This design was run with a modified .lib file in place of the original IHP SG13G2 PDK's. Gate delays, capacitances and power were changed (see the excerpt below), so these are not the results of the original IHP SG13G2. The PDK's .lef, .gds and wire RC files are unchanged.

==> src/rtl/ysyx_22040365_pkg.sv <==
// ysyx_22040365_pkg
// Shared types and constants for the ysyx_22040365 core:
//   XLEN      - datapath width
//   NREG      - number of architectural integer registers
//   REG_ZERO  - index of the hard-wired zero register
//   ex_payload_t    - fields carried from operand fetch to execute
//   wb_hit()        - same-cycle write-back match on a register index
//   select_operand() - operand value with write-back forwarding
package ysyx_22040365_pkg;

    localparam int XLEN = 64;
    localparam int NREG = 32;

    typedef logic [4:0] reg_idx_t;

    localparam reg_idx_t REG_ZERO = 5'd0;

    typedef struct packed {
        logic [XLEN-1:0] pc;
        logic [XLEN-1:0] src1;
        logic [XLEN-1:0] src2;
        reg_idx_t        rd;
        logic            rd_wen;
    } ex_payload_t;

    // A retiring write-back targets r this cycle. x0 never matches since
    // nothing is ever pending on it.
    function automatic logic wb_hit(input logic     wb_valid,
                                    input reg_idx_t wb_rd,
                                    input reg_idx_t r);
        return wb_valid && (wb_rd == r) && (r != REG_ZERO);
    endfunction

    // Unused or x0 sources read as zero; a same-cycle write-back wins over
    // the (stale) register file contents.
    function automatic logic [XLEN-1:0] select_operand(input logic            ren,
                                                       input reg_idx_t        rs,
                                                       input logic            wb_valid,
                                                       input reg_idx_t        wb_rd,
                                                       input logic [XLEN-1:0] wb_data,
                                                       input logic [XLEN-1:0] rf_rdata);
        if (!ren || rs == REG_ZERO) begin
            return '0;
        end
        if (wb_hit(wb_valid, wb_rd, rs)) begin
            return wb_data;
        end
        return rf_rdata;
    endfunction

endpackage

==> src/rtl/ysyx_22040365_operand_fetch_if.sv <==
// ysyx_22040365_operand_fetch_if
// Bundle of every bus the operand-fetch stage talks to:
//   decode     : id_valid/id_ready handshake and instruction fields
//   reg file   : read address/enable/data, write enable/address/data
//   write-back : wb_valid, wb_rd, wb_data
//   execute    : ex_valid/ex_ready handshake and registered fields
//   control    : flush in, stall_cnt out
// Modports:
//   slave  - the operand-fetch stage itself
//   master - its surroundings (decode, register file, write-back, execute)
interface ysyx_22040365_operand_fetch_if
    import ysyx_22040365_pkg::*;
#(
    parameter int W = XLEN
) ();

    // decode side
    logic         id_valid;
    logic         id_ready;
    logic [W-1:0] id_pc;
    reg_idx_t     id_rs1;
    reg_idx_t     id_rs2;
    logic         id_ren_rs1;
    logic         id_ren_rs2;
    reg_idx_t     id_rd;
    logic         id_rd_wen;

    // register file read ports
    reg_idx_t     rf_raddr1;
    reg_idx_t     rf_raddr2;
    logic         rf_ren1;
    logic         rf_ren2;
    logic [W-1:0] rf_rdata1;
    logic [W-1:0] rf_rdata2;

    // write-back and register file write port
    logic         wb_valid;
    reg_idx_t     wb_rd;
    logic [W-1:0] wb_data;
    logic         rf_wen;
    reg_idx_t     rf_waddr;
    logic [W-1:0] rf_wdata;

    // execute side
    logic         ex_valid;
    logic         ex_ready;
    logic [W-1:0] ex_pc;
    logic [W-1:0] ex_src1;
    logic [W-1:0] ex_src2;
    reg_idx_t     ex_rd;
    logic         ex_rd_wen;

    // control / status
    logic         flush;
    logic [31:0]  stall_cnt;

    modport slave (
        input  id_valid, id_pc, id_rs1, id_rs2, id_ren_rs1, id_ren_rs2, id_rd, id_rd_wen,
        output id_ready,
        output rf_raddr1, rf_raddr2, rf_ren1, rf_ren2,
        input  rf_rdata1, rf_rdata2,
        input  wb_valid, wb_rd, wb_data,
        output rf_wen, rf_waddr, rf_wdata,
        output ex_valid, ex_pc, ex_src1, ex_src2, ex_rd, ex_rd_wen,
        input  ex_ready,
        input  flush,
        output stall_cnt
    );

    modport master (
        output id_valid, id_pc, id_rs1, id_rs2, id_ren_rs1, id_ren_rs2, id_rd, id_rd_wen,
        input  id_ready,
        input  rf_raddr1, rf_raddr2, rf_ren1, rf_ren2,
        output rf_rdata1, rf_rdata2,
        output wb_valid, wb_rd, wb_data,
        input  rf_wen, rf_waddr, rf_wdata,
        input  ex_valid, ex_pc, ex_src1, ex_src2, ex_rd, ex_rd_wen,
        output ex_ready,
        output flush,
        input  stall_cnt
    );

endinterface

==> src/rtl/ysyx_22040365_scoreboard.sv <==
// ysyx_22040365_scoreboard
// Busy scoreboard: one bit per architectural register, set when an
// instruction that writes it is issued and cleared on its write-back or
// when it is flushed from the output register before execute takes it.
// Ports:
//   clk, rst            - clock, asynchronous active-high reset
//   rs1/rs2, ren1/ren2  - source query of the instruction in decode
//   rd, rd_wen          - destination query of the instruction in decode
//   wb_valid, wb_rd     - retiring write-back (clears, and forwards)
//   kill_en, kill_idx   - clear for a flushed, not-yet-executed writer
//   set_en, set_idx     - mark a newly issued writer
//   hazard              - RAW on either source or WAW on the destination
module ysyx_22040365_scoreboard
    import ysyx_22040365_pkg::*;
(
    input  logic     clk,
    input  logic     rst,
    input  reg_idx_t rs1,
    input  reg_idx_t rs2,
    input  logic     ren1,
    input  logic     ren2,
    input  reg_idx_t rd,
    input  logic     rd_wen,
    input  logic     wb_valid,
    input  reg_idx_t wb_rd,
    input  logic     kill_en,
    input  reg_idx_t kill_idx,
    input  logic     set_en,
    input  reg_idx_t set_idx,
    output logic     hazard
);

    logic [NREG-1:0] busy;
    logic [NREG-1:0] busy_next;
    logic            raw1;
    logic            raw2;
    logic            waw;

    // A pending register that is being written back this very cycle is not a
    // hazard: its value is forwarded, and a new writer may follow it.
    always_comb begin
        raw1   = ren1 && (rs1 != REG_ZERO) && busy[rs1] && !wb_hit(wb_valid, wb_rd, rs1);
        raw2   = ren2 && (rs2 != REG_ZERO) && busy[rs2] && !wb_hit(wb_valid, wb_rd, rs2);
        waw    = rd_wen && (rd != REG_ZERO) && busy[rd] && !wb_hit(wb_valid, wb_rd, rd);
        hazard = raw1 || raw2 || waw;
    end

    // Clears first, set last, so a new writer keeps its bit even when an
    // older write to the same register retires in the same cycle.
    always_comb begin
        // NOTE: start from the current value so every path assigns busy_next
        // and no latch is inferred.
        busy_next = busy;
        if (wb_valid) begin
            busy_next[wb_rd] = 1'b0;
        end
        if (kill_en) begin
            busy_next[kill_idx] = 1'b0;
        end
        if (set_en) begin
            busy_next[set_idx] = 1'b1;
        end
        busy_next[REG_ZERO] = 1'b0;
    end

    always_ff @(posedge clk or posedge rst) begin
        // NOTE: state updates use non-blocking assignments so every flop
        // samples pre-edge values regardless of statement order.
        if (rst) begin
            busy <= '0;
        end else begin
            busy <= busy_next;
        end
    end

endmodule

==> src/rtl/ysyx_22040365_operand_fetch.sv <==
// ysyx_22040365_operand_fetch
// Operand-fetch stage between decode and execute. Reads both source
// operands from the register file, forwards a same-cycle write-back over
// the register file data, stalls decode on RAW/WAW hazards through the busy
// scoreboard, and holds the result in a valid/ready register toward execute.
// Ports:
//   clk  - core clock, all state on posedge
//   rst  - asynchronous, active-high reset
//   bus  - slave side of ysyx_22040365_operand_fetch_if (decode, register
//          file, write-back, execute, flush and stall_cnt)
module ysyx_22040365_operand_fetch
    import ysyx_22040365_pkg::*;
(
    input  logic                           clk,
    input  logic                           rst,
    ysyx_22040365_operand_fetch_if.slave   bus
);

    logic            hazard;
    logic            accept;
    logic            set_en;
    logic            kill_en;
    logic            ex_valid_q;
    ex_payload_t     ex_q;
    ex_payload_t     ex_d;
    logic [31:0]     stall_cnt_q;

    // Register file read side is a straight pass-through of decode.
    assign bus.rf_raddr1 = bus.id_rs1;
    assign bus.rf_raddr2 = bus.id_rs2;
    assign bus.rf_ren1   = bus.id_ren_rs1;
    assign bus.rf_ren2   = bus.id_ren_rs2;

    // Writes to x0 are dropped at the register file port.
    assign bus.rf_wen    = bus.wb_valid && (bus.wb_rd != REG_ZERO);
    assign bus.rf_waddr  = bus.wb_rd;
    assign bus.rf_wdata  = bus.wb_data;

    // The output register can take a new instruction when it is empty or is
    // being drained this cycle; flush always blocks the load.
    assign bus.id_ready = !bus.flush && !hazard && (!ex_valid_q || bus.ex_ready);
    assign accept       = bus.id_valid && bus.id_ready;

    assign set_en  = accept && bus.id_rd_wen && (bus.id_rd != REG_ZERO);
    // Only a writer still sitting in the output register is killed; anything
    // execute has already taken releases its bit on write-back.
    assign kill_en = bus.flush && ex_valid_q && ex_q.rd_wen;

    ysyx_22040365_scoreboard u_scoreboard (
        .clk      (clk),
        .rst      (rst),
        .rs1      (bus.id_rs1),
        .rs2      (bus.id_rs2),
        .ren1     (bus.id_ren_rs1),
        .ren2     (bus.id_ren_rs2),
        .rd       (bus.id_rd),
        .rd_wen   (bus.id_rd_wen),
        .wb_valid (bus.wb_valid),
        .wb_rd    (bus.wb_rd),
        .kill_en  (kill_en),
        .kill_idx (ex_q.rd),
        .set_en   (set_en),
        .set_idx  (bus.id_rd),
        .hazard   (hazard)
    );

    always_comb begin
        ex_d.pc     = bus.id_pc;
        ex_d.src1   = select_operand(bus.id_ren_rs1, bus.id_rs1, bus.wb_valid,
                                     bus.wb_rd, bus.wb_data, bus.rf_rdata1);
        ex_d.src2   = select_operand(bus.id_ren_rs2, bus.id_rs2, bus.wb_valid,
                                     bus.wb_rd, bus.wb_data, bus.rf_rdata2);
        ex_d.rd     = bus.id_rd;
        ex_d.rd_wen = bus.id_rd_wen;
    end

    // Payload only moves on accept, which keeps it stable while execute is
    // back-pressuring and keeps the last value after it drains.
    always_ff @(posedge clk or posedge rst) begin
        if (rst) begin
            ex_valid_q <= 1'b0;
            ex_q       <= '0;
        end else if (accept) begin
            ex_valid_q <= 1'b1;
            ex_q       <= ex_d;
        end else if (bus.ex_ready || bus.flush) begin
            ex_valid_q <= 1'b0;
        end
    end

    // Counts cycles decode was held back by a hazard; back-pressure from
    // execute or a flush alone does not count. Wraps naturally at 2^32.
    always_ff @(posedge clk or posedge rst) begin
        if (rst) begin
            stall_cnt_q <= '0;
        end else if (bus.id_valid && hazard) begin
            stall_cnt_q <= stall_cnt_q + 32'd1;
        end
    end

    assign bus.ex_valid  = ex_valid_q;
    assign bus.ex_pc     = ex_q.pc;
    assign bus.ex_src1   = ex_q.src1;
    assign bus.ex_src2   = ex_q.src2;
    assign bus.ex_rd     = ex_q.rd;
    assign bus.ex_rd_wen = ex_q.rd_wen;
    assign bus.stall_cnt = stall_cnt_q;

endmodule

==> src/flat_wrapper.sv <==
// flat-port wrapper written by rule: the top's interface ports become plain ports
module ysyx_22040365_operand_fetch_flat import ysyx_22040365_pkg::*;
  (clk, rst, bus_id_valid, bus_id_pc, bus_id_rs1, bus_id_rs2, bus_id_ren_rs1, bus_id_ren_rs2, bus_id_rd, bus_id_rd_wen, bus_id_ready, bus_rf_raddr1, bus_rf_raddr2, bus_rf_ren1, bus_rf_ren2, bus_rf_rdata1, bus_rf_rdata2, bus_wb_valid, bus_wb_rd, bus_wb_data, bus_rf_wen, bus_rf_waddr, bus_rf_wdata, bus_ex_valid, bus_ex_pc, bus_ex_src1, bus_ex_src2, bus_ex_rd, bus_ex_rd_wen, bus_ex_ready, bus_flush, bus_stall_cnt);
  ysyx_22040365_operand_fetch_if bus_i ();
  input  logic clk;
  input  logic rst;
  input wire logic [$bits(bus_i.id_valid)-1:0] bus_id_valid;
  input wire logic [$bits(bus_i.id_pc)-1:0] bus_id_pc;
  input wire logic [$bits(bus_i.id_rs1)-1:0] bus_id_rs1;
  input wire logic [$bits(bus_i.id_rs2)-1:0] bus_id_rs2;
  input wire logic [$bits(bus_i.id_ren_rs1)-1:0] bus_id_ren_rs1;
  input wire logic [$bits(bus_i.id_ren_rs2)-1:0] bus_id_ren_rs2;
  input wire logic [$bits(bus_i.id_rd)-1:0] bus_id_rd;
  input wire logic [$bits(bus_i.id_rd_wen)-1:0] bus_id_rd_wen;
  output wire logic [$bits(bus_i.id_ready)-1:0] bus_id_ready;
  output wire logic [$bits(bus_i.rf_raddr1)-1:0] bus_rf_raddr1;
  output wire logic [$bits(bus_i.rf_raddr2)-1:0] bus_rf_raddr2;
  output wire logic [$bits(bus_i.rf_ren1)-1:0] bus_rf_ren1;
  output wire logic [$bits(bus_i.rf_ren2)-1:0] bus_rf_ren2;
  input wire logic [$bits(bus_i.rf_rdata1)-1:0] bus_rf_rdata1;
  input wire logic [$bits(bus_i.rf_rdata2)-1:0] bus_rf_rdata2;
  input wire logic [$bits(bus_i.wb_valid)-1:0] bus_wb_valid;
  input wire logic [$bits(bus_i.wb_rd)-1:0] bus_wb_rd;
  input wire logic [$bits(bus_i.wb_data)-1:0] bus_wb_data;
  output wire logic [$bits(bus_i.rf_wen)-1:0] bus_rf_wen;
  output wire logic [$bits(bus_i.rf_waddr)-1:0] bus_rf_waddr;
  output wire logic [$bits(bus_i.rf_wdata)-1:0] bus_rf_wdata;
  output wire logic [$bits(bus_i.ex_valid)-1:0] bus_ex_valid;
  output wire logic [$bits(bus_i.ex_pc)-1:0] bus_ex_pc;
  output wire logic [$bits(bus_i.ex_src1)-1:0] bus_ex_src1;
  output wire logic [$bits(bus_i.ex_src2)-1:0] bus_ex_src2;
  output wire logic [$bits(bus_i.ex_rd)-1:0] bus_ex_rd;
  output wire logic [$bits(bus_i.ex_rd_wen)-1:0] bus_ex_rd_wen;
  input wire logic [$bits(bus_i.ex_ready)-1:0] bus_ex_ready;
  input wire logic [$bits(bus_i.flush)-1:0] bus_flush;
  output wire logic [$bits(bus_i.stall_cnt)-1:0] bus_stall_cnt;
  assign bus_i.id_valid = bus_id_valid;
  assign bus_i.id_pc = bus_id_pc;
  assign bus_i.id_rs1 = bus_id_rs1;
  assign bus_i.id_rs2 = bus_id_rs2;
  assign bus_i.id_ren_rs1 = bus_id_ren_rs1;
  assign bus_i.id_ren_rs2 = bus_id_ren_rs2;
  assign bus_i.id_rd = bus_id_rd;
  assign bus_i.id_rd_wen = bus_id_rd_wen;
  assign bus_id_ready = bus_i.id_ready;
  assign bus_rf_raddr1 = bus_i.rf_raddr1;
  assign bus_rf_raddr2 = bus_i.rf_raddr2;
  assign bus_rf_ren1 = bus_i.rf_ren1;
  assign bus_rf_ren2 = bus_i.rf_ren2;
  assign bus_i.rf_rdata1 = bus_rf_rdata1;
  assign bus_i.rf_rdata2 = bus_rf_rdata2;
  assign bus_i.wb_valid = bus_wb_valid;
  assign bus_i.wb_rd = bus_wb_rd;
  assign bus_i.wb_data = bus_wb_data;
  assign bus_rf_wen = bus_i.rf_wen;
  assign bus_rf_waddr = bus_i.rf_waddr;
  assign bus_rf_wdata = bus_i.rf_wdata;
  assign bus_ex_valid = bus_i.ex_valid;
  assign bus_ex_pc = bus_i.ex_pc;
  assign bus_ex_src1 = bus_i.ex_src1;
  assign bus_ex_src2 = bus_i.ex_src2;
  assign bus_ex_rd = bus_i.ex_rd;
  assign bus_ex_rd_wen = bus_i.ex_rd_wen;
  assign bus_i.ex_ready = bus_ex_ready;
  assign bus_i.flush = bus_flush;
  assign bus_stall_cnt = bus_i.stall_cnt;
  ysyx_22040365_operand_fetch u_core (.clk(clk), .rst(rst), .bus(bus_i));
endmodule
==> config.mk <==
export PLATFORM = ihp-sg13g2
export DESIGN_NAME = ysyx_22040365_operand_fetch_flat
export DESIGN_NICKNAME = d
export VERILOG_FILES = /design/src/rtl/ysyx_22040365_pkg.sv /design/src/rtl/ysyx_22040365_operand_fetch_if.sv /design/src/rtl/ysyx_22040365_scoreboard.sv /design/src/rtl/ysyx_22040365_operand_fetch.sv /design/src/flat_wrapper.sv
export SDC_FILE = /design/constraint.sdc
export NUM_CORES = 1
export LEC_CHECK = 0
export BUFFER_PORTS_ARGS = -buffer_cell sg13g2_buf_2
export CORE_MARGIN = 17
export CORE_UTILIZATION = 54
export CTS_BUF_LIST = sg13g2_buf_16
export DETAILED_ROUTE_END_ITERATION = 8
export LIB_FILES = /design/modified/sg13g2_stdcell_typ_1p20V_25C.lib
export PLACE_DENSITY = 0.91
export SYNTH_ARGS = -nofsm -noshare
export SYNTH_HDL_FRONTEND = slang
export SYNTH_SLANG_ARGS = --single-unit
==> constraint.sdc <==
create_clock -name clk -period 9.55 [get_ports clk]
set_clock_uncertainty 0.15 [all_clocks]
set_input_delay 0.4775 -clock clk [delete_from_list [all_inputs] [get_ports clk]]
set_output_delay 0.4775 -clock clk [all_outputs]
set_load 0.05 [all_outputs]
==> ihp-sg13g2_excerpts/config.mk <==
# Some lines of ihp-sg13g2/config.mk
# A value set with ?= is a default, which the design's own settings replace.
export DONT_USE_CELLS += \
sg13g2_lgcp_1 \
sg13g2_sighold \
sg13g2_slgcp_1 \
sg13g2_dfrbp_2
export IO_PLACER_V ?= Metal2
export IO_PLACER_H ?= Metal3
export CORE_MARGIN ?= 17.5
export PLACE_DENSITY ?= 0.65
export MIN_ROUTING_LAYER    ?= Metal2
export MAX_ROUTING_LAYER    ?= Metal5
==> ihp-sg13g2_excerpts/tech.lef <==
# Some lines of ihp-sg13g2/lef/sg13g2_tech.lef
LAYER Metal2
  TYPE ROUTING ;
  DIRECTION VERTICAL ;
  PITCH 0.48 ;
  WIDTH 0.20 ;
END Metal2
LAYER Metal3
  TYPE ROUTING ;
  DIRECTION HORIZONTAL ;
  PITCH 0.42 ;
  WIDTH 0.20 ;
END Metal3
LAYER Metal4
  TYPE ROUTING ;
  DIRECTION VERTICAL ;
  PITCH 0.48 ;
  WIDTH 0.20 ;
END Metal4
LAYER Metal5
  TYPE ROUTING ;
  DIRECTION HORIZONTAL ;
  PITCH 0.42 ;
  WIDTH 0.20 ;
END Metal5
# Some lines of ihp-sg13g2/lef/sg13g2_stdcell.lef
SITE CoreSite
  CLASS CORE ;
  SIZE 0.48 BY 3.78 ;
END CoreSite
==> ihp-sg13g2_excerpts/setRC.tcl <==
# Some lines of ihp-sg13g2/setRC.tcl
# kohm/um and pF/um, for estimates until the routed wires are extracted.
set_layer_rc -layer Metal2 -resistance 2.53519E-03 -capacitance 1.69121E-04
set_layer_rc -layer Metal3 -resistance 1.54329E-03 -capacitance 1.82832E-04
set_layer_rc -layer Metal4 -resistance 6.31424E-04 -capacitance 1.66454E-04
set_layer_rc -layer Metal5 -resistance 6.84051E-04 -capacitance 8.57431E-05
set_wire_rc -signal -resistance 2.07259E-03 -capacitance 1.73072E-04
set_wire_rc -clock -resistance 2.48603E-03 -capacitance 1.44812E-04
==> ihp-sg13g2_excerpts/modified/cells.lib <==
/* modified .lib: these are not the original PDK's values */
/* An excerpt, not the whole library; the values are the modified ones that the flow read. Cells:
   for some kinds of gate, the type with the most instances after synthesis of the first run. It
   also covers part of the worst setup path after synthesis of the first run. Some of that path's
   arcs have their delay table, with only the index points near the path's slews and loads. The
   other tables are samples, cut to their first index points. Other cells, attributes and tables are
   omitted. */
/* /design/modified/sg13g2_stdcell_typ_1p20V_25C.lib (modified) */
library (sg13g2_stdcell_typ_1p20V_25C) {
  delay_model : table_lookup;
  capacitive_load_unit (1,pf);
  leakage_power_unit : "1pW";
  time_unit : "1ns";
  voltage_unit : "1V";
  input_threshold_pct_fall : 50;
  input_threshold_pct_rise : 50;
  nom_voltage : 1.2;
  output_threshold_pct_fall : 50;
  output_threshold_pct_rise : 50;
  slew_lower_threshold_pct_fall : 20;
  slew_lower_threshold_pct_rise : 20;
  slew_upper_threshold_pct_fall : 80;
  slew_upper_threshold_pct_rise : 80;
  power_lut_template (POWER_7x7ds1) {
    variable_1 : input_transition_time;
    variable_2 : total_output_net_capacitance;
  }
  lu_table_template (TIMING_DELAY_7x7ds1) {
    variable_1 : input_net_transition;
    variable_2 : total_output_net_capacitance;
  }
  power_lut_template (passive_POWER_7x1ds1) {
    variable_1 : input_transition_time;
  }
  cell (sg13g2_a21oi_1) {
    area : 9.072;
    cell_leakage_power : 82.4234;
    pin (Y) {
      direction : "output";
      function : "!((A1*A2)+B1)";
      timing () {
        related_pin : "A1";
        timing_sense : negative_unate;
        timing_type : combinational;
        cell_rise (TIMING_DELAY_7x7ds1) {
          index_1 ("0.0186, 0.0966, 0.174");
          index_2 ("0.001, 0.0234");
          values ( \
            "0.0628597, 0.239462", \
            "0.0973481, 0.282957", \
            "0.116227, 0.319526" \
          );
        }
      }
      internal_power () {
        related_pin : "B1";
        rise_power (POWER_7x7ds1) {
          index_1 ("0.0186, 0.0966");
          index_2 ("0.001, 0.0234");
          values ( \
            "0.00220478, 0.00264468", \
            "0.00214634, 0.00240001" \
          );
        }
      }
    }
    pin (A1) {
      direction : "input";
      capacitance : 0.00352629;
    }
    pin (A2) {
      direction : "input";
      capacitance : 0.0035679;
    }
    pin (B1) {
      direction : "input";
      capacitance : 0.0033676;
    }
  }
  cell (sg13g2_and2_1) {
    area : 9.072;
    cell_leakage_power : 119.721;
    pin (X) {
      direction : "output";
      function : "(A*B)";
    }
    pin (A) {
      direction : "input";
      capacitance : 0.0020849;
    }
    pin (B) {
      direction : "input";
      capacitance : 0.00207962;
    }
  }
  cell (sg13g2_and4_1) {
    area : 14.5152;
    pin (X) {
      direction : "output";
      function : "(A*B*C*D)";
      timing () {
        related_pin : "A";
        timing_sense : positive_unate;
        timing_type : combinational;
        cell_fall (TIMING_DELAY_7x7ds1) {
          index_1 ("0.0186, 0.0966");
          index_2 ("0.001, 0.0234");
          values ( \
            "0.0679935, 0.128971", \
            "0.106234, 0.168601" \
          );
        }
      }
    }
    pin (A) {
      direction : "input";
      capacitance : 0.00194321;
    }
    pin (B) {
      direction : "input";
      capacitance : 0.00204655;
    }
    pin (C) {
      direction : "input";
      capacitance : 0.00204278;
    }
    pin (D) {
      direction : "input";
      capacitance : 0.0020493;
    }
  }
  cell (sg13g2_buf_1) {
    area : 7.2576;
    cell_leakage_power : 77.2219;
    pin (X) {
      direction : "output";
      function : "A";
    }
    pin (A) {
      direction : "input";
      capacitance : 0.00205968;
    }
  }
  cell (sg13g2_buf_8) {
    area : 23.5872;
    pin (X) {
      direction : "output";
      function : "A";
      timing () {
        related_pin : "A";
        timing_sense : positive_unate;
        timing_type : combinational;
        cell_rise (TIMING_DELAY_7x7ds1) {
          index_1 ("0.0966, 0.174");
          index_2 ("0.001, 0.1872");
          values ( \
            "0.137707, 0.246512", \
            "0.173866, 0.285556" \
          );
        }
      }
    }
    pin (A) {
      direction : "input";
      capacitance : 0.00779486;
    }
  }
  cell (sg13g2_dfrbpq_1) {
    area : 48.9888;
    cell_leakage_power : 428.833;
    pin (Q) {
      direction : "output";
      function : "IQ";
      timing () {
        related_pin : "CLK";
        timing_sense : non_unate;
        timing_type : rising_edge;
        cell_rise (TIMING_DELAY_7x7ds1) {
          index_1 ("0.0186, 0.0966");
          index_2 ("0.001, 0.0234, 0.039");
          values ( \
            "0.279798, 0.396585, 0.474121", \
            "0.347051, 0.464867, 0.54261" \
          );
        }
      }
    }
    pin (CLK) {
      direction : "input";
      capacitance : 0.00224344;
      internal_power () {
        rise_power (passive_POWER_7x1ds1) {
          index_1 ("0.0186, 0.0966, 0.174");
          values ( \
            "0.0182272, 0.0175898, 0.0176334" \
          );
        }
      }
    }
    pin (D) {
      direction : "input";
      capacitance : 0.00114989;
    }
    pin (RESET_B) {
      direction : "input";
      capacitance : 0.00412019;
    }
    ff (IQ,IQN) {
      clear : "RESET_B'";
      clocked_on : "CLK";
      next_state : "D";
    }
  }
  cell (sg13g2_inv_1) {
    area : 5.4432;
    cell_leakage_power : 73.7137;
    pin (Y) {
      direction : "output";
      function : "!(A)";
      timing () {
        related_pin : "A";
        timing_sense : negative_unate;
        timing_type : combinational;
        cell_rise (TIMING_DELAY_7x7ds1) {
          index_1 ("0.0186, 0.0966");
          index_2 ("0.001, 0.0234");
          values ( \
            "0.0275567, 0.113762", \
            "0.0533768, 0.170688" \
          );
        }
      }
    }
    pin (A) {
      direction : "input";
      capacitance : 0.00243733;
    }
  }
  cell (sg13g2_mux2_1) {
    area : 18.144;
    cell_leakage_power : 266.046;
    pin (X) {
      direction : "output";
      function : "(!S*A0)+(S*A1)";
      timing () {
        related_pin : "A1";
        timing_sense : positive_unate;
        timing_type : combinational;
        cell_fall (TIMING_DELAY_7x7ds1) {
          index_1 ("0.0186, 0.0966");
          index_2 ("0.001, 0.0234");
          values ( \
            "0.132881, 0.235322", \
            "0.176285, 0.280079" \
          );
        }
      }
      internal_power () {
        related_pin : "S";
        rise_power (POWER_7x7ds1) {
          index_1 ("0.0186, 0.0966");
          index_2 ("0.001, 0.0234");
          values ( \
            "0.0124352, 0.0129566", \
            "0.01231, 0.012805" \
          );
        }
      }
    }
    pin (A0) {
      direction : "input";
      capacitance : 0.00311422;
    }
    pin (A1) {
      direction : "input";
      capacitance : 0.00323076;
    }
    pin (S) {
      direction : "input";
      capacitance : 0.00565635;
    }
  }
  cell (sg13g2_nand2_1) {
    area : 7.2576;
    cell_leakage_power : 99.1196;
    pin (Y) {
      direction : "output";
      function : "!(A*B)";
    }
    pin (A) {
      direction : "input";
      capacitance : 0.00236646;
    }
    pin (B) {
      direction : "input";
      capacitance : 0.00244206;
    }
  }
  cell (sg13g2_nand2b_1) {
    area : 9.072;
    pin (Y) {
      direction : "output";
      function : "!(!A_N*B)";
      timing () {
        related_pin : "A_N";
        timing_sense : positive_unate;
        timing_type : combinational;
        cell_fall (TIMING_DELAY_7x7ds1) {
          index_1 ("0.0186, 0.0966");
          index_2 ("0.001, 0.0234");
          values ( \
            "0.0682888, 0.172968", \
            "0.103395, 0.208721" \
          );
        }
      }
    }
    pin (A_N) {
      direction : "input";
      capacitance : 0.00183859;
    }
    pin (B) {
      direction : "input";
      capacitance : 0.0024808;
    }
  }
  cell (sg13g2_nor2_1) {
    area : 7.2576;
    cell_leakage_power : 67.9973;
    pin (Y) {
      direction : "output";
      function : "!(A+B)";
    }
    pin (A) {
      direction : "input";
      capacitance : 0.00237173;
    }
    pin (B) {
      direction : "input";
      capacitance : 0.00227687;
    }
  }
  cell (sg13g2_nor4_2) {
    area : 21.7728;
    pin (Y) {
      direction : "output";
      function : "!(A+B+C+D)";
      timing () {
        related_pin : "C";
        timing_sense : negative_unate;
        timing_type : combinational;
        cell_rise (TIMING_DELAY_7x7ds1) {
          index_1 ("0.0186, 0.0966");
          index_2 ("0.001, 0.0468, 0.078");
          values ( \
            "0.104298, 0.417817, 0.628081", \
            "0.131288, 0.447597, 0.658497" \
          );
        }
      }
    }
    pin (A) {
      direction : "input";
      capacitance : 0.00449193;
    }
    pin (B) {
      direction : "input";
      capacitance : 0.00445938;
    }
    pin (C) {
      direction : "input";
      capacitance : 0.00442421;
    }
    pin (D) {
      direction : "input";
      capacitance : 0.0043165;
    }
  }
  cell (sg13g2_o21ai_1) {
    area : 9.072;
    cell_leakage_power : 107.644;
    pin (Y) {
      direction : "output";
      function : "!((A1+A2)*B1)";
      timing () {
        related_pin : "A1";
        timing_sense : negative_unate;
        timing_type : combinational;
        cell_rise (TIMING_DELAY_7x7ds1) {
          index_1 ("0.0186, 0.0966");
          index_2 ("0.001, 0.0234");
          values ( \
            "0.0862255, 0.288479", \
            "0.122999, 0.330281" \
          );
        }
      }
    }
    pin (A1) {
      direction : "input";
      capacitance : 0.00387728;
    }
    pin (A2) {
      direction : "input";
      capacitance : 0.00384169;
    }
    pin (B1) {
      direction : "input";
      capacitance : 0.00369107;
    }
  }
  cell (sg13g2_or4_1) {
    area : 14.5152;
    cell_leakage_power : 110.457;
    pin (X) {
      direction : "output";
      function : "(A+B+C+D)";
      timing () {
        related_pin : "A";
        timing_sense : positive_unate;
        timing_type : combinational;
        cell_rise (TIMING_DELAY_7x7ds1) {
          index_1 ("0.0186, 0.0966, 0.174");
          index_2 ("0.001, 0.0234, 0.039");
          values ( \
            "0.09457, 0.192067, 0.253926", \
            "0.154882, 0.252165, 0.314045", \
            "0.196559, 0.295571, 0.357225" \
          );
        }
      }
    }
    pin (A) {
      direction : "input";
      capacitance : 0.00222555;
    }
    pin (B) {
      direction : "input";
      capacitance : 0.00214755;
    }
    pin (C) {
      direction : "input";
      capacitance : 0.00211938;
    }
    pin (D) {
      direction : "input";
      capacitance : 0.00204877;
    }
  }
  cell (sg13g2_xnor2_1) {
    area : 14.5152;
    cell_leakage_power : 159.709;
    pin (Y) {
      direction : "output";
      function : "!(A^B)";
      timing () {
        related_pin : "A";
        timing_sense : non_unate;
        timing_type : combinational;
        cell_rise (TIMING_DELAY_7x7ds1) {
          index_1 ("0.0186, 0.0966");
          index_2 ("0.001, 0.0234, 0.039");
          values ( \
            "0.069083, 0.236747, 0.350961", \
            "0.104061, 0.2776, 0.392276" \
          );
        }
      }
    }
    pin (A) {
      direction : "input";
      capacitance : 0.00522826;
    }
    pin (B) {
      direction : "input";
      capacitance : 0.00473213;
    }
  }
}
(results with the modified .lib)
Yosys cells after proc, flatten, opt, wreduce, memory -nomap -nowiden
Cells that the tools add are included.

storage, ports and cells
  register bits after elaboration = 262
  bits of input ports = 285
  output and inout bits = 314
  word-level logic and storage cells = 104

cells by class
  add/sub/neg operators = 1
  $lt $le $gt $ge = 8
  equality and inequality tests = 3
  muxes and demuxes = 31
  bitwise logic cells = 5
  reduce and logical (&&, ||, !) cells = 48

operators by type and width
  cell                     count
  $mux W64                 8
  $mux W32                 3
  $and A32 B32 Y32         2
  $not A32 Y32             2
  $add A32 B1 Y32 const B  1
  $or A32 B32 Y32          1
  $lt A5 B6 Y1 const B     5
  $logic_and A1 B1 Y1      27
  $reduce_bool A5 Y1       4
  $bmux W1 S5              3
  $demux W1 S5             3
  $eq A5 B5 Y1             3
  $ge A5 B1 Y1 const B     3
  $mux W1                  14
  $logic_not A5 Y1         2
  $logic_not A1 Y1         8
  $logic_or A1 B1 Y1       6
  $reduce_bool A2 Y1       1

Depth between registers and ports, before layout
Gate-level depths: netlist of the first run.

  word-level depth = 14
  depth in mapped cells = 13
  depth with buffers taken out = 8

By module
Synthesis of the first run repeated with hierarchy kept, for this count alone.

second synthesis, totals
  cells, all modules = 1,233
  area total of the unflattened synthesis = 25,780.2 sq um

by module, submodules not included
  module                       times used  cells each  area each (sq um)  seq. area each (sq um)
  ysyx_22040365_operand_fetch  1           937         20,898.3           11,316.4
  ysyx_22040365_scoreboard     1           296         4,881.9            1,518.7

Worst setup path before layout of the first run
OpenSTA, ideal clock, no wires.

  path type = input -> register
  start point = input port bus_id_rs2[2]
  end point = register u_core.ex_q (netlist bit u_core.bus.ex_pc[10])
  library setup time = 0.234 ns
  arrival = 2.320 ns
  required time = 9.166 ns
  path slack = 6.846 ns
  cell stages on the path = 12
  path buffers = 5
  path through = buf_16 buf_16 mux2_1 mux4_1 mux2_1 nand2b_1 and4_1 nor4_2 buf_8 buf_16 buf_16 mux2_1

between the ends
  cells in the longest elaborated chain, start to end = 11
  elaborated cells between the ends (all ways) = 16
  those cells by class = 1 x eq/ne; 2 x mux; 13 x reduce/logical

ends and longest elaborated chain
  item                                                 RTL line                           text
  from (decl)                                          flat_wrapper.sv:10                 input wire logic [$bits(bus_i.id_rs2)-1:0] bus_id_rs2;
  branches (longest 4 deep; another with $bmux W1 S5)  --
  $logic_and A1 B1 Y1 (*)                              ysyx_22040365_scoreboard.sv:43     raw2 = ren2 && (rs2 != REG_ZERO) && busy[rs2] && !wb_hit(wb_valid, wb_rd, rs2);
  $logic_or A1 B1 Y1 (*) (2 in series)                 ysyx_22040365_scoreboard.sv:45     hazard = raw1 || raw2 || waw;
  $logic_not A1 Y1 (*)                                 ysyx_22040365_operand_fetch.sv:41  assign bus.id_ready = !bus.flush && !hazard && (!ex_valid_q || bus.ex_ready);
  $logic_and A1 B1 Y1 (*) (2 in series)                ysyx_22040365_operand_fetch.sv:41
  $logic_and A1 B1 Y1 (*)                              ysyx_22040365_operand_fetch.sv:42  assign accept = bus.id_valid && bus.id_ready;
  to (signal assigned)                                 ysyx_22040365_operand_fetch.sv:82  ex_q <= '0;
  to (signal assigned)                                 ysyx_22040365_operand_fetch.sv:85  ex_q <= ex_d;
  to (decl)                                            ysyx_22040365_operand_fetch.sv:24  ex_payload_t ex_q;

Every way passes the cells marked *. The select of a mux whose other input is x is not followed.
A chain may end at the register's enable or synchronous reset.

Final worst setup path of the first run
  start point = input port bus_id_rd[1]
  end point = register u_core.ex_q (netlist bit u_core.bus.ex_src1[2])

between the ends
  cells in the longest elaborated chain, start to end = 10
  elaborated cells between the ends (all ways) = 15
  those cells by class = 1 x eq/ne; 2 x mux; 12 x reduce/logical

ends and longest elaborated chain
  item                                                 RTL line                           text
  from (decl)                                          flat_wrapper.sv:13                 input wire logic [$bits(bus_i.id_rd)-1:0] bus_id_rd;
  branches (longest 4 deep; another with $bmux W1 S5)  --
  $logic_and A1 B1 Y1 (*)                              ysyx_22040365_scoreboard.sv:44     waw = rd_wen && (rd != REG_ZERO) && busy[rd] && !wb_hit(wb_valid, wb_rd, rd);
  $logic_or A1 B1 Y1 (*)                               ysyx_22040365_scoreboard.sv:45
  $logic_not A1 Y1 (*)                                 ysyx_22040365_operand_fetch.sv:41
  $logic_and A1 B1 Y1 (*) (2 in series)                ysyx_22040365_operand_fetch.sv:41
  $logic_and A1 B1 Y1 (*)                              ysyx_22040365_operand_fetch.sv:42

Marks and branches as above.

Cells and area after synthesis of the first run, for the excerpt's cell types
cells by type
  cell                           count  total area (sq um)
  dfrbpq_1                       262    12,835.1
  a21oi_1                        157    1,424.3
  nor2_1                         147    1,066.9
  buf_1                          135    979.8
  mux2_1                         84     1,524.1
  o21ai_1                        52     471.7
  buf_8                          36     849.1
  inv_1                          28     152.4
  xnor2_1                        27     391.9
  nand2_1                        26     188.7
  and2_1                         13     117.9
  nand2b_1                       12     108.9
  and4_1                         4      58.1
  or4_1                          4      58.1
  nor4_2                         3      65.3
  types not in the excerpt (19)  316    4,239.0
  all cells                      1,306  24,531.3

Worst setup path after synthesis of the first run, arc by arc
OpenSTA, ideal clock, no wires.

launch
  path type = input -> register
  input arrival = 0.4775 ns

arc by arc
  cell      timing arc  edge in and out  input transition (ns)  fanout  load (pF)  arc delay (ns)  output arrival (ns)
  buf_16    A->X        rise->rise       0.0000                 8       0.0557     0.0850          0.5625
  buf_16    A->X        rise->rise       0.0396                 10      0.0344     0.1070          0.6694
  mux2_1    S->X        rise->fall       0.0346                 1       0.0030     0.2075          0.8769
  mux4_1    A1->X       fall->fall       0.0505                 1       0.0032     0.2494          1.1263
  mux2_1    A1->X       fall->fall       0.0556                 1       0.0018     0.1572          1.2835
  nand2b_1  A_N->Y      fall->fall       0.0448                 2       0.0040     0.0943          1.3778
  and4_1    A->X        fall->fall       0.0432                 3       0.0087     0.1011          1.4789
  nor4_2    C->Y        fall->rise       0.0443                 1       0.0079     0.1607          1.6396
  buf_8     A->X        rise->rise       0.1489                 7       0.0521     0.1926          1.8322
  buf_16    A->X        rise->rise       0.0652                 10      0.1185     0.1498          1.9820
  buf_16    A->X        rise->rise       0.0658                 10      0.0571     0.1322          2.1143
  mux2_1    S->X        rise->fall       0.0442                 1       0.0012     0.2056          2.3198

end of the path
  arrival = 2.3198 ns
  required time = 9.1656 ns
  path slack = 6.8457 ns

(results with the modified .lib)
==> impl_metrics.toml, run 1 <==
[run_status]
status = "finished, final reports clean"

[critical_path]
crit_start = "bus_id_rd[1]"
endpoint = "u_core.bus.ex_src1[2]"
rr_worst_depth = 17
critical_path_required_ns = 9.54
rr_startpoint = "u_core.u_scoreboard.busy[31]"
cp-end-kind = "flip-flop"
start_kind = "input pin"
arrival_ns = 5.58
r2r_end = "u_core.bus.ex_src1[2]"
rrSetupSlack_ns = 4.65
crit_fanout = 8
critPathKind = "in2reg"

[sta]
hold_viol = 0
setup_slack_ns = 3.96
timing.fmax_mhz = 179
relSlewSlack_pct = 62.7
tightest_slew_ns = 0.935
finalSetupViolCount = 0
setup_tns_ns = 0
rsz0062_at_grt = "no"
layout_min_cycle_time_ns = 5.59
period_share_pct = 58.5
slew_violations = 0
drv_fanout = 0

[synthesis]
yosys-top-cells-area = "dfrbpq_1, mux2_1, a21oi_1, a22oi_1, nor2_1"
synthesis.area_mm2 = 0.0245
syn_avg_cell_area_um2 = 18.8
synth.most_common_cell = "dfrbpq_1"
synth_simple_gate_area_share_pct = 10.3
synth_nets = 1591
synth_compound_area_share_pct = 15.4
seq_area_frac_synth_pct = 52.3
muxShareOfSynthArea_pct = 8.70
synth_top_area_share_pct = 52.3
synth.distinct_cells = 34
synthCells = 1306
synth_common_cells = "dfrbpq_1, a21oi_1, nor2_1"
synth_comb_area_leader = "compound AO/OA/AOI/OAI gates"
ys.flop_type = "dfrbpq_1"
synth_seq_cells = 262
synth_top_area_cell = "dfrbpq_1"
yosysWarningCount = 1
synth_xor_area_share_pct = 2.72

[finish]
multiInputGateArea_mm2 = 0.00912
ff_latch_area_mm2 = 0.0128
utilization_pct = 69.9
layout.nets = 2193
final_area_mm2 = 0.0309
drive_gt1_share_pct = 34.2
antenna_cells = 0
syn_to_final_growth_pct = 26.0
n_fill_cell = 1868

[placement]
gp_congestion = 0.658
pre_cts_ws_ns = 3.97
hpwl_mm = 62.3
numPortBuffers = 598
dpl_cell_area_mm2 = 0.0287

[floorplanning]
io_pins = 599
die_w_um = 247
initial_utilization_pct = 55.5
die_h_um = 247
taps = 0
core_area_mm2 = 0.0442
core.rowCount = 55
dieArea_mm2 = 0.0611

[clocking]
cts_max_level = 3
postCtsSetupBuffers = 0
clk_latency_ns = 0.40
cts.sinks = 262
cts_made_buffers = 42
cts_tree = "done"
clk_pin_slew_ns = 0.04
clockBufferDepth = 3
root_buffer = "buf_16"
hold_buffers = 0
cts_resized = 0

[power]
p_leak_nw = 1240
peakVddDrop_uv = 4110
power.density_mw_per_mm2 = 177
total_power_mw = 5.48

[global_routing]
grt_overflow_total = 0
grt_pass1_wl_mm = 109
grt_max_degree = 9
grt_pass1_vias = 12800
antenna_found_initial = 0
grt_usage_pct = 15.8

[routing]
vias = 13400
first_pass_iters = 5
drc_errors = 0
antenna_left = 0
drt_iter0_markers = 1296
viasPerCell = 7.01
routed_wl_mm = 77.1
wl_per_cell_um = 40.3

[min_path]
hp-class = "in2reg"

[run]
cap_viol_max_count = 0
## layer usage
metal   wire length (um)  part of all wire, %  track usage (%)  vias to the layer above
Metal1                 -                    -                -                     5976
Metal2             37200                   48             39.1                     6478
Metal3             32300                   42             23.3                      929
Metal4              7080                  9.2             2.59                       40
Metal5               583                 0.76            0.350                        -
## power breakdown
part / switching, mW / internal, mW
Combinational: 0.700 / 0.397
Sequential: 0.102 / 2.94
Clock: 0.316 / 1.03
## flip-flops by register name (all words and copies together) (netlist names)
signal,cells
u_core.bus.ex_rd,5
u_core.bus.ex_src1,64
u_core.bus.stall_cnt,32
u_core.bus.ex_src2,64
u_core.bus.ex_valid,1
u_core.u_scoreboard.busy,31
u_core.bus.ex_rd_wen,1
u_core.bus.ex_pc,64
## cell type report
class                   instances  area share [%]
clock buffers                  49            7.19
clock inverters                 1          0.0235
repair buffers                756            21.3
inverters                      29           0.516
flip-flops and latches        262            41.5
multi-input cells             817            29.5
## placed cells by master, fill, tap and decap left out, types with 27 or more instances in the layout
| cell | instances |
|---|---|
| xnor2_1 | 27 |
| dfrbpq_1 | 262 |
| mux2_1 | 84 |
| a21o_1 | 32 |
| inv_1 | 28 |
| a21oi_1 | 157 |
| buf_1 | 158 |
| nor3_1 | 32 |
| nor2_1 | 147 |
| o21ai_1 | 52 |
| a22oi_1 | 128 |
| buf_2 | 598 |
| buf_16 | 49 |
## worst max-delay path, stage by stage
cell	delay [ns]
buf_2	0.10
buf_1	0.25
buf_1	0.36
buf_1	0.36
mux4_1	0.26
and2_1	0.11
a21o_1	0.14
a221oi_1	0.16
a21oi_2	0.21
nor4_2	0.29
buf_1	0.33
buf_1	0.26
buf_1	0.27
buf_1	0.25
buf_1	0.27
buf_1	0.27
buf_1	0.24
buf_1	0.27
buf_1	0.36
nor2_1	0.19
a21oi_1	0.15
## worst min-delay path by stage
stage	start	endpoint	slack, ns	cells past startpoint
floorplan	u_core.u_scoreboard.busy[16]	u_core.u_scoreboard.busy[16]	0.44	3
global route	bus_flush	u_core.bus.ex_valid	0.16	2
global placement	u_core.bus.stall_cnt[31]	u_core.bus.stall_cnt[31]	0.31	1
CTS	bus_flush	u_core.bus.ex_valid	0.15	2
detailed placement	u_core.bus.stall_cnt[31]	u_core.bus.stall_cnt[31]	0.32	1
finish	bus_flush	u_core.bus.ex_valid	0.18	2
## metrics by stage
| step | std cells | hold WS (ns) |
|---|---|---|
| floorplan | 1306 | 0.444 |
| global placement | 1864 | 0.311 |
| finish | 1914 | 0.180 |
| CTS | 1914 | 0.148 |
| global route | 1914 | 0.163 |
| detailed placement | 1864 | 0.323 |
## logic make-up after synthesis
| logic type | after synthesis |
|---|---|
| buffers and inverters | 227 |
| and+or+nand+nor | 296 |
| muxes | 100 |
| xor gates and xnor gates | 46 |
| AOI/OAI and AO/OA | 375 |
| DFF | 262 |
No activity file was read; power rests on OpenSTA's default activity.
==> run 2, diff against run 1 <==
--- a/config.mk
+++ b/config.mk
@@ -7,11 +7,11 @@
 export LEC_CHECK = 0
 export BUFFER_PORTS_ARGS = -buffer_cell sg13g2_buf_2
 export CORE_MARGIN = 17
-export CORE_UTILIZATION = 54
+export CORE_UTILIZATION = 50
 export CTS_BUF_LIST = sg13g2_buf_16
 export DETAILED_ROUTE_END_ITERATION = 8
 export LIB_FILES = /design/modified/sg13g2_stdcell_typ_1p20V_25C.lib
-export PLACE_DENSITY = 0.91
+export PLACE_DENSITY = 0.85
 export SYNTH_ARGS = -nofsm -noshare
 export SYNTH_HDL_FRONTEND = slang
 export SYNTH_SLANG_ARGS = --single-unit
==> constraint.sdc (replaced) <==
create_clock -name clk -period 5.5 [get_ports clk]
set_clock_uncertainty 0.15 [all_clocks]
set_input_delay 0.275 -clock clk [delete_from_list [all_inputs] [get_ports clk]]
set_output_delay 0.275 -clock clk [all_outputs]
set_load 0.05 [all_outputs]
(results with the modified .lib)
==> run 2 against run 1 <==
Compared with the run above: sequential share of layout area decreased by 1.4 points; final cell count is 3.6% higher; global-route usage decreased by 1.2 points; routed wire length fell by 0.85%; register-to-register slack got worse by 2.7 ns; design area rose by 3.5%; first-iteration DRC count fell by 2.5%; die area increased by 6.9%; critical endpoint is now u_core.bus.ex_pc[52]; largest power group unchanged.
==> impl_metrics.toml, run 2 (same netlist as run 1, synthesis figures left out) <==
[run_status]
status = "finished, final reports clean"

[power]
p_clk_share_pct = 24.4
seqPwrFrac_pct = 55.3
power.density_mw_per_mm2 = 298
p_switching_mw = 1.92
p_int_mw = 7.61
peakVddDrop_uv = 10900
p_leak_nw = 1500
p_comb_share_pct = 20.2
p_sw_share_pct = 20.1

[finish]
n_fill_cell = 2162
layout.nets = 2261
final_common_cell = "buf_2"
layout_common_cells = "buf_2, dfrbpq_1, buf_1, a21oi_1, nor2_1"
drive_gt1_share_pct = 33.4
syn_to_final_growth_pct = 30.4
antenna_cells = 0

[floorplanning]
die_h_um = 256
io_pins = 599
die_w_um = 256
dieArea_mm2 = 0.0653
core.rowCount = 58
initial_utilization_pct = 50.7
taps = 0
core_area_mm2 = 0.0484

[routing]
viasPerCell = 6.72
routed_wl_mm = 76.4
drt-metal2-wl_mm = 37.6
wl_metal3_mm = 33.3
vias = 13300
drt_iter0_markers = 1263
drc_errors = 0
first_pass_iters = 5
wl_per_cell_um = 38.6
antenna_left = 0
wl_metal4_mm = 5.35

[clocking]
clockBufferDepth = 3
cts_tree = "done"
cts_resized = 0
cts_max_level = 3
clk_pin_slew_ns = 0.03
root_buffer = "buf_16"
cts_made_buffers = 42
cts.sinks = 262
clk_latency_ns = 0.40

[critical_path]
cp-end-kind = "flip-flop"
crit_fanout = 8
critical_path_required_ns = 5.53
cpPeakStageDelay_ns = 0.46
arrival_ns = 3.79
crit_family = "buffers and inverters"
critPathKind = "in2reg"
path_buf_inv = 6
start_kind = "input pin"
crit_top_cell = "buf_1"
path_depth = 13
rr_worst_depth = 10
crit_chain = "buf_2, buf_1, buf_1, mux4_1, and2_1, a21o_1, a221oi_1, a21oi_2, nor4_2, buf_1, buf_1, buf_1, mux2_1"
cp_slowest_cell = "nor4_2"

[global_routing]
grt_usage_pct = 14.6
grt_max_degree = 9
grt_pass1_vias = 13000
grt_overflow_total = 0
grt_pass1_wl_mm = 108
antenna_found_initial = 0

[sta]
timing.fmax_mhz = 266
relSlewSlack_pct = 63.9
setup_slack_ns = 1.74
hold_viol = 0
layout_min_cycle_time_ns = 3.76
drv_fanout = 0
rsz0062_at_grt = "no"
slew_violations = 0
finalSetupViolCount = 0
tightest_slew_ns = 0.904
setup_tns_ns = 0
period_share_pct = 68.4

[placement]
pre_cts_ws_ns = 1.38
numPortBuffers = 598
gp_congestion = 0.615
hpwl_mm = 61.8

[run]
cap_viol_max_count = 0

[min_path]
min_path_cells = 2
hp-class = "in2reg"
-- run 2: cell count changes in the layout (fill, tap and decap cells not counted), sizes merged --
cell         previous run  this run
dlygate4sd3             0        62
buf                   805       811
-- run 2: final cells by class --
class | instances | area [um2] | area share (%)
Clock inverter | 1 | 7.26 | 0.0227
Timing Repair Buffer | 824 | 7650 | 23.9
Clock buffer | 49 | 2220 | 6.95
Inverter | 29 | 161 | 0.505
Sequential cell | 262 | 12800 | 40.1
Multi-Input combinational cell | 817 | 9120 | 28.5
-- run 2: final timing paths --
path	startpoint	to	slack (ns)
worst max-delay path	bus_id_rd[1]	u_core.bus.ex_pc[52]	1.74
worst min-delay path	bus_id_pc[16]	u_core.bus.ex_pc[16]	0.06
worst max register to register	u_core.u_scoreboard.busy[30]	u_core.bus.ex_pc[52]	1.91
worst min register to register	u_core.bus.stall_cnt[31]	u_core.bus.stall_cnt[31]	0.34
max in group asynchronous	rst	u_core.bus.ex_src1[27]	3.14
min in group asynchronous	rst	u_core.u_scoreboard.busy[21]	0.45
-- run 2: power groups by stage --
| stage | clock (mW) | sequential (mW) | combinational (mW) |
|---|---|---|---|
| 2_1_floorplan | 0 | 5.96 | 0.582 |
| 3_3_place_gp | 0 | 5.29 | 1.85 |
| 3_5_place_dp | 0 | 5.30 | 1.87 |
| 4_1_cts | 2.33 | 5.27 | 1.91 |
| 5_1_grt | 2.40 | 5.30 | 2.00 |
| 6_report | 2.33 | 5.27 | 1.93 |
-- run 2: worst register-to-register path, stage by stage, from the launching register on --
cell and delay, ns:
dfrbpq_1 0.41, mux4_1 0.33, and2_1 0.10, a21o_1 0.14, a221oi_1 0.17, a21oi_2 0.21
nor4_2 0.46, buf_1 0.40, buf_1 0.35, buf_1 0.34, mux2_1 0.30
-- run 2: metrics by stage --
step	utilization (%)	std cells	hold slack [ns]	instance area, um2	power, mW
after global routing	66.1	1982	0.0133	32000	9.70
after floorplan	-	1306	0.251	24500	6.54
after global placement	59.4	1870	0.315	28800	7.14
after detailed placement	59.4	1870	0.313	28800	7.18
final	66.1	1982	0.0585	32000	9.53
after CTS	65.8	1974	0.00205	31900	9.51
-- run 2: layer usage --
metal	share of wire (%)	global-route usage, %	up-vias
Metal5	0.19	0.0370	-
Metal1	-	-	6128
Metal2	49	36.3	6474
Metal3	44	22.6	713
Metal4	7.0	1.11	12
-- run 2: timing repair --
action	in CTS	in global routing
hold endpoints to repair	53	8
setup buffers	0	0
hold buffers	54	8
==> run 3, diff against run 2 <==
--- a/config.mk
+++ b/config.mk
@@ -5,13 +5,14 @@
 export SDC_FILE = /design/constraint.sdc
 export NUM_CORES = 1
 export LEC_CHECK = 0
+export ABC_AREA = 1
 export BUFFER_PORTS_ARGS = -buffer_cell sg13g2_buf_2
 export CORE_MARGIN = 17
-export CORE_UTILIZATION = 50
+export CORE_UTILIZATION = 46
 export CTS_BUF_LIST = sg13g2_buf_16
 export DETAILED_ROUTE_END_ITERATION = 8
 export LIB_FILES = /design/modified/sg13g2_stdcell_typ_1p20V_25C.lib
-export PLACE_DENSITY = 0.85
+export PLACE_DENSITY = 0.81
 export SYNTH_ARGS = -nofsm -noshare
 export SYNTH_HDL_FRONTEND = slang
 export SYNTH_SLANG_ARGS = --single-unit
==> constraint.sdc (replaced) <==
create_clock -name clk -period 3.1 [get_ports clk]
set_clock_uncertainty 0.15 [all_clocks]
set_input_delay 0.155 -clock clk [delete_from_list [all_inputs] [get_ports clk]]
set_output_delay 0.155 -clock clk [all_outputs]
set_load 0.05 [all_outputs]
(results with the modified .lib)
==> run 3 against run 2 <==
Compared with the run above: utilization down 0.65 points; flip-flop and latch count unchanged; worst setup slack worse by 1.6 ns; global-route usage down 0.20 points; count of clock-buffer cells in the layout unchanged; clock power up 79%; hold slack worse by 0.020 ns; critical path depth up 3; die area up 15%; highest routed layer unchanged; via count up 26%; critical endpoint is now u_core.bus.stall_cnt[11].
==> impl_metrics.toml, run 3 <==
[floorplanning]
dieArea_mm2 = 0.0750
die_h_um = 274
io_pins = 599
core.rowCount = 62
taps = 0
die_w_um = 274
initial_utilization_pct = 47.2
core_area_mm2 = 0.0561

[clocking]
root_buffer = "buf_16"
clk_latency_ns = 0.41
clockBufferDepth = 3
cts_made_buffers = 42
clk_pin_slew_ns = 0.04
cts_tree = "done"
cts.sinks = 262
cts_max_level = 3

[synthesis]
yosysWarningCount = 1
synth_seq_cells = 262
synthesis.area_mm2 = 0.0265
syn_avg_cell_area_um2 = 13.6
synth_common_cells = "nand2_1, nor2_1, dfrbpq_1"
synth.distinct_cells = 27
ys.flop_type = "dfrbpq_1"
synthCells = 1944
synth_top_area_cell = "dfrbpq_1"
synth_top_area_share_pct = 48.5
yosys-top-cells-area = "dfrbpq_1, nand2_1, nor2_1, o21ai_1, a21oi_1"
synth.most_common_cell = "nand2_1"
seq_area_frac_synth_pct = 48.5
synth_nets = 2229

[sta]
finalSetupViolCount = 0
layout_min_cycle_time_ns = 2.93
hold_viol = 0
period_share_pct = 94.5
tightest_slew_ns = 0.792
timing.fmax_mhz = 341
slew_violations = 0
drv_fanout = 0
relSlewSlack_pct = 68.4

[placement]
numPortBuffers = 598
hpwl_mm = 64.7
placed_cells = 2554
gp_congestion = 0.678

[finish]
layout.nets = 3034
drive_gt1_share_pct = 25.8
final_common_cell = "buf_2"
utilization_pct = 65.5
layout_common_cells = "buf_2, nand2_1, nor2_1, dfrbpq_1, inv_1"
syn_to_final_growth_pct = 38.7
fin_cells = 2756

[run_status]
status = "finished, final reports clean"

[critical_path]
r2r_end = "u_core.bus.stall_cnt[26]"
cp-end-kind = "flip-flop"
arrival_ns = 2.94
crit_fanout = 7
critical_path_required_ns = 3.11
rr_startpoint = "u_core.bus.stall_cnt[0]"
endpoint = "u_core.bus.stall_cnt[11]"
rr_worst_depth = 12
critPathKind = "in2reg"
crit_start = "bus_id_rd[2]"
rrSetupSlack_ns = 0.42
start_kind = "input pin"

[run]
cap_viol_max_count = 0

[routing]
drc_errors = 0
vias = 16800
first_pass_iters = 5
routed_wl_mm = 86.8
wl_per_cell_um = 31.5
drt_iter0_markers = 1288
viasPerCell = 6.11
antenna_left = 0

[power]
p_leak_nw = 1760
power.density_mw_per_mm2 = 471
peakVddDrop_uv = 8540

[global_routing]
grt_max_degree = 9
antenna_found_initial = 1
grt_pass1_vias = 16400
grt_pass1_wl_mm = 126
grt_usage_pct = 14.4
grt_overflow_total = 0

[min_path]
hp-class = "in2reg"
-- run 3: cell types whose count changed after synthesis, sizes merged, moves of 32 or more --
cell    before  now
a21o        32    0
a22oi      128   66
inv         29  199
mux2        84    0
nand2       26  379
nand2b      12   71
nand3       12  102
nor2       147  279
o21ai       52  138
-- run 3: logic make-up after synthesis --
kind of cell           after synthesis  synth area share (%)
flip-flops                         262                  48.5
AND/OR/NAND/NOR                    914                  27.0
XOR/XNOR                            33                  1.81
buffers and inverters              396                  10.6
AO/OA/AOI/OAI                      339                  12.1
-- run 3: report_power, final --
group,internal (mW),switching (mW)
combinational,1.38,2.29
clock,3.18,1.00
sequential,9.13,0.314
-- run 3: per-layer routing --
layer	vias up	track usage (%)	routed length, um
Metal5	-	0.0361	98
Metal4	14	1.20	6880
Metal3	955	22.6	38200
Metal2	7930	35.3	41700
Metal1	7948	-	-
-- run 3: how the worst min path moves through the flow --
stage,startpoint,endpoint,slack [ns],cells past startpoint
finish,bus_rf_rdata2[30],u_core.bus.ex_src2[30],0.04,3
global route,bus_rf_rdata2[23],u_core.bus.ex_src2[23],0.007,3
CTS,bus_rf_rdata1[38],u_core.bus.ex_src1[38],0.0009,4
detailed placement,bus_id_pc[23],u_core.bus.ex_pc[23],0.25,3
global placement,bus_id_pc[27],u_core.bus.ex_pc[27],0.25,3
floorplan,bus_flush,u_core.bus.ex_valid,0.13,1
-- run 3: repair_timing --
item,4_1_cts,5_1_grt
hold buffers,147,0
hold endpoints to repair,153,0
endpoints found under the setup margin,0,184
gates resized for setup,0,36
setup buffers,0,4
-- run 3: worst max-delay path, cell delays in order --
cell	delay, ns
dlygate4sd3_1	0.51
buf_2	0.19
inv_1	0.18
nor3_1	0.40
nand2_1	0.14
nand2_1	0.07
nor2_1	0.05
nand2_1	0.04
nand2_1	0.12
nand2_1	0.07
nor2_1	0.08
nor2_1	0.29
buf_2	0.29
nand2b_1	0.12
nor2_1	0.10
xnor2_1	0.13
-- run 3: layout make-up --
class                      instances  area, um2
antenna                            1       5.44
clock buffer                      49       2220
clock inverter                     1       7.26
fill                            2652      19400
inverter                         199       1100
multi-input combinational       1286      10800
sequential                       262      12800
timing repair buffer             958       9720
-- run 3: stage by stage --
stage | TNS (ns) | cell area (um2) | total power [mW] | worst slack, ns | hold slack (ns)
2_1_floorplan | 0 | 26500 | 11.6 | 0.637 | 0.131
3_3_place_gp | 0 | 31900 | 12.9 | 0.0757 | 0.248
3_5_place_dp | 0 | 31900 | 12.9 | 0.0550 | 0.254
4_1_cts | 0 | 36600 | 17.2 | 0.0713 | 0.000897
5_1_grt | -0.0307 | 36700 | 17.6 | -0.0180 | 0.00661
6_report | 0 | 36700 | 17.3 | 0.171 | 0.0386
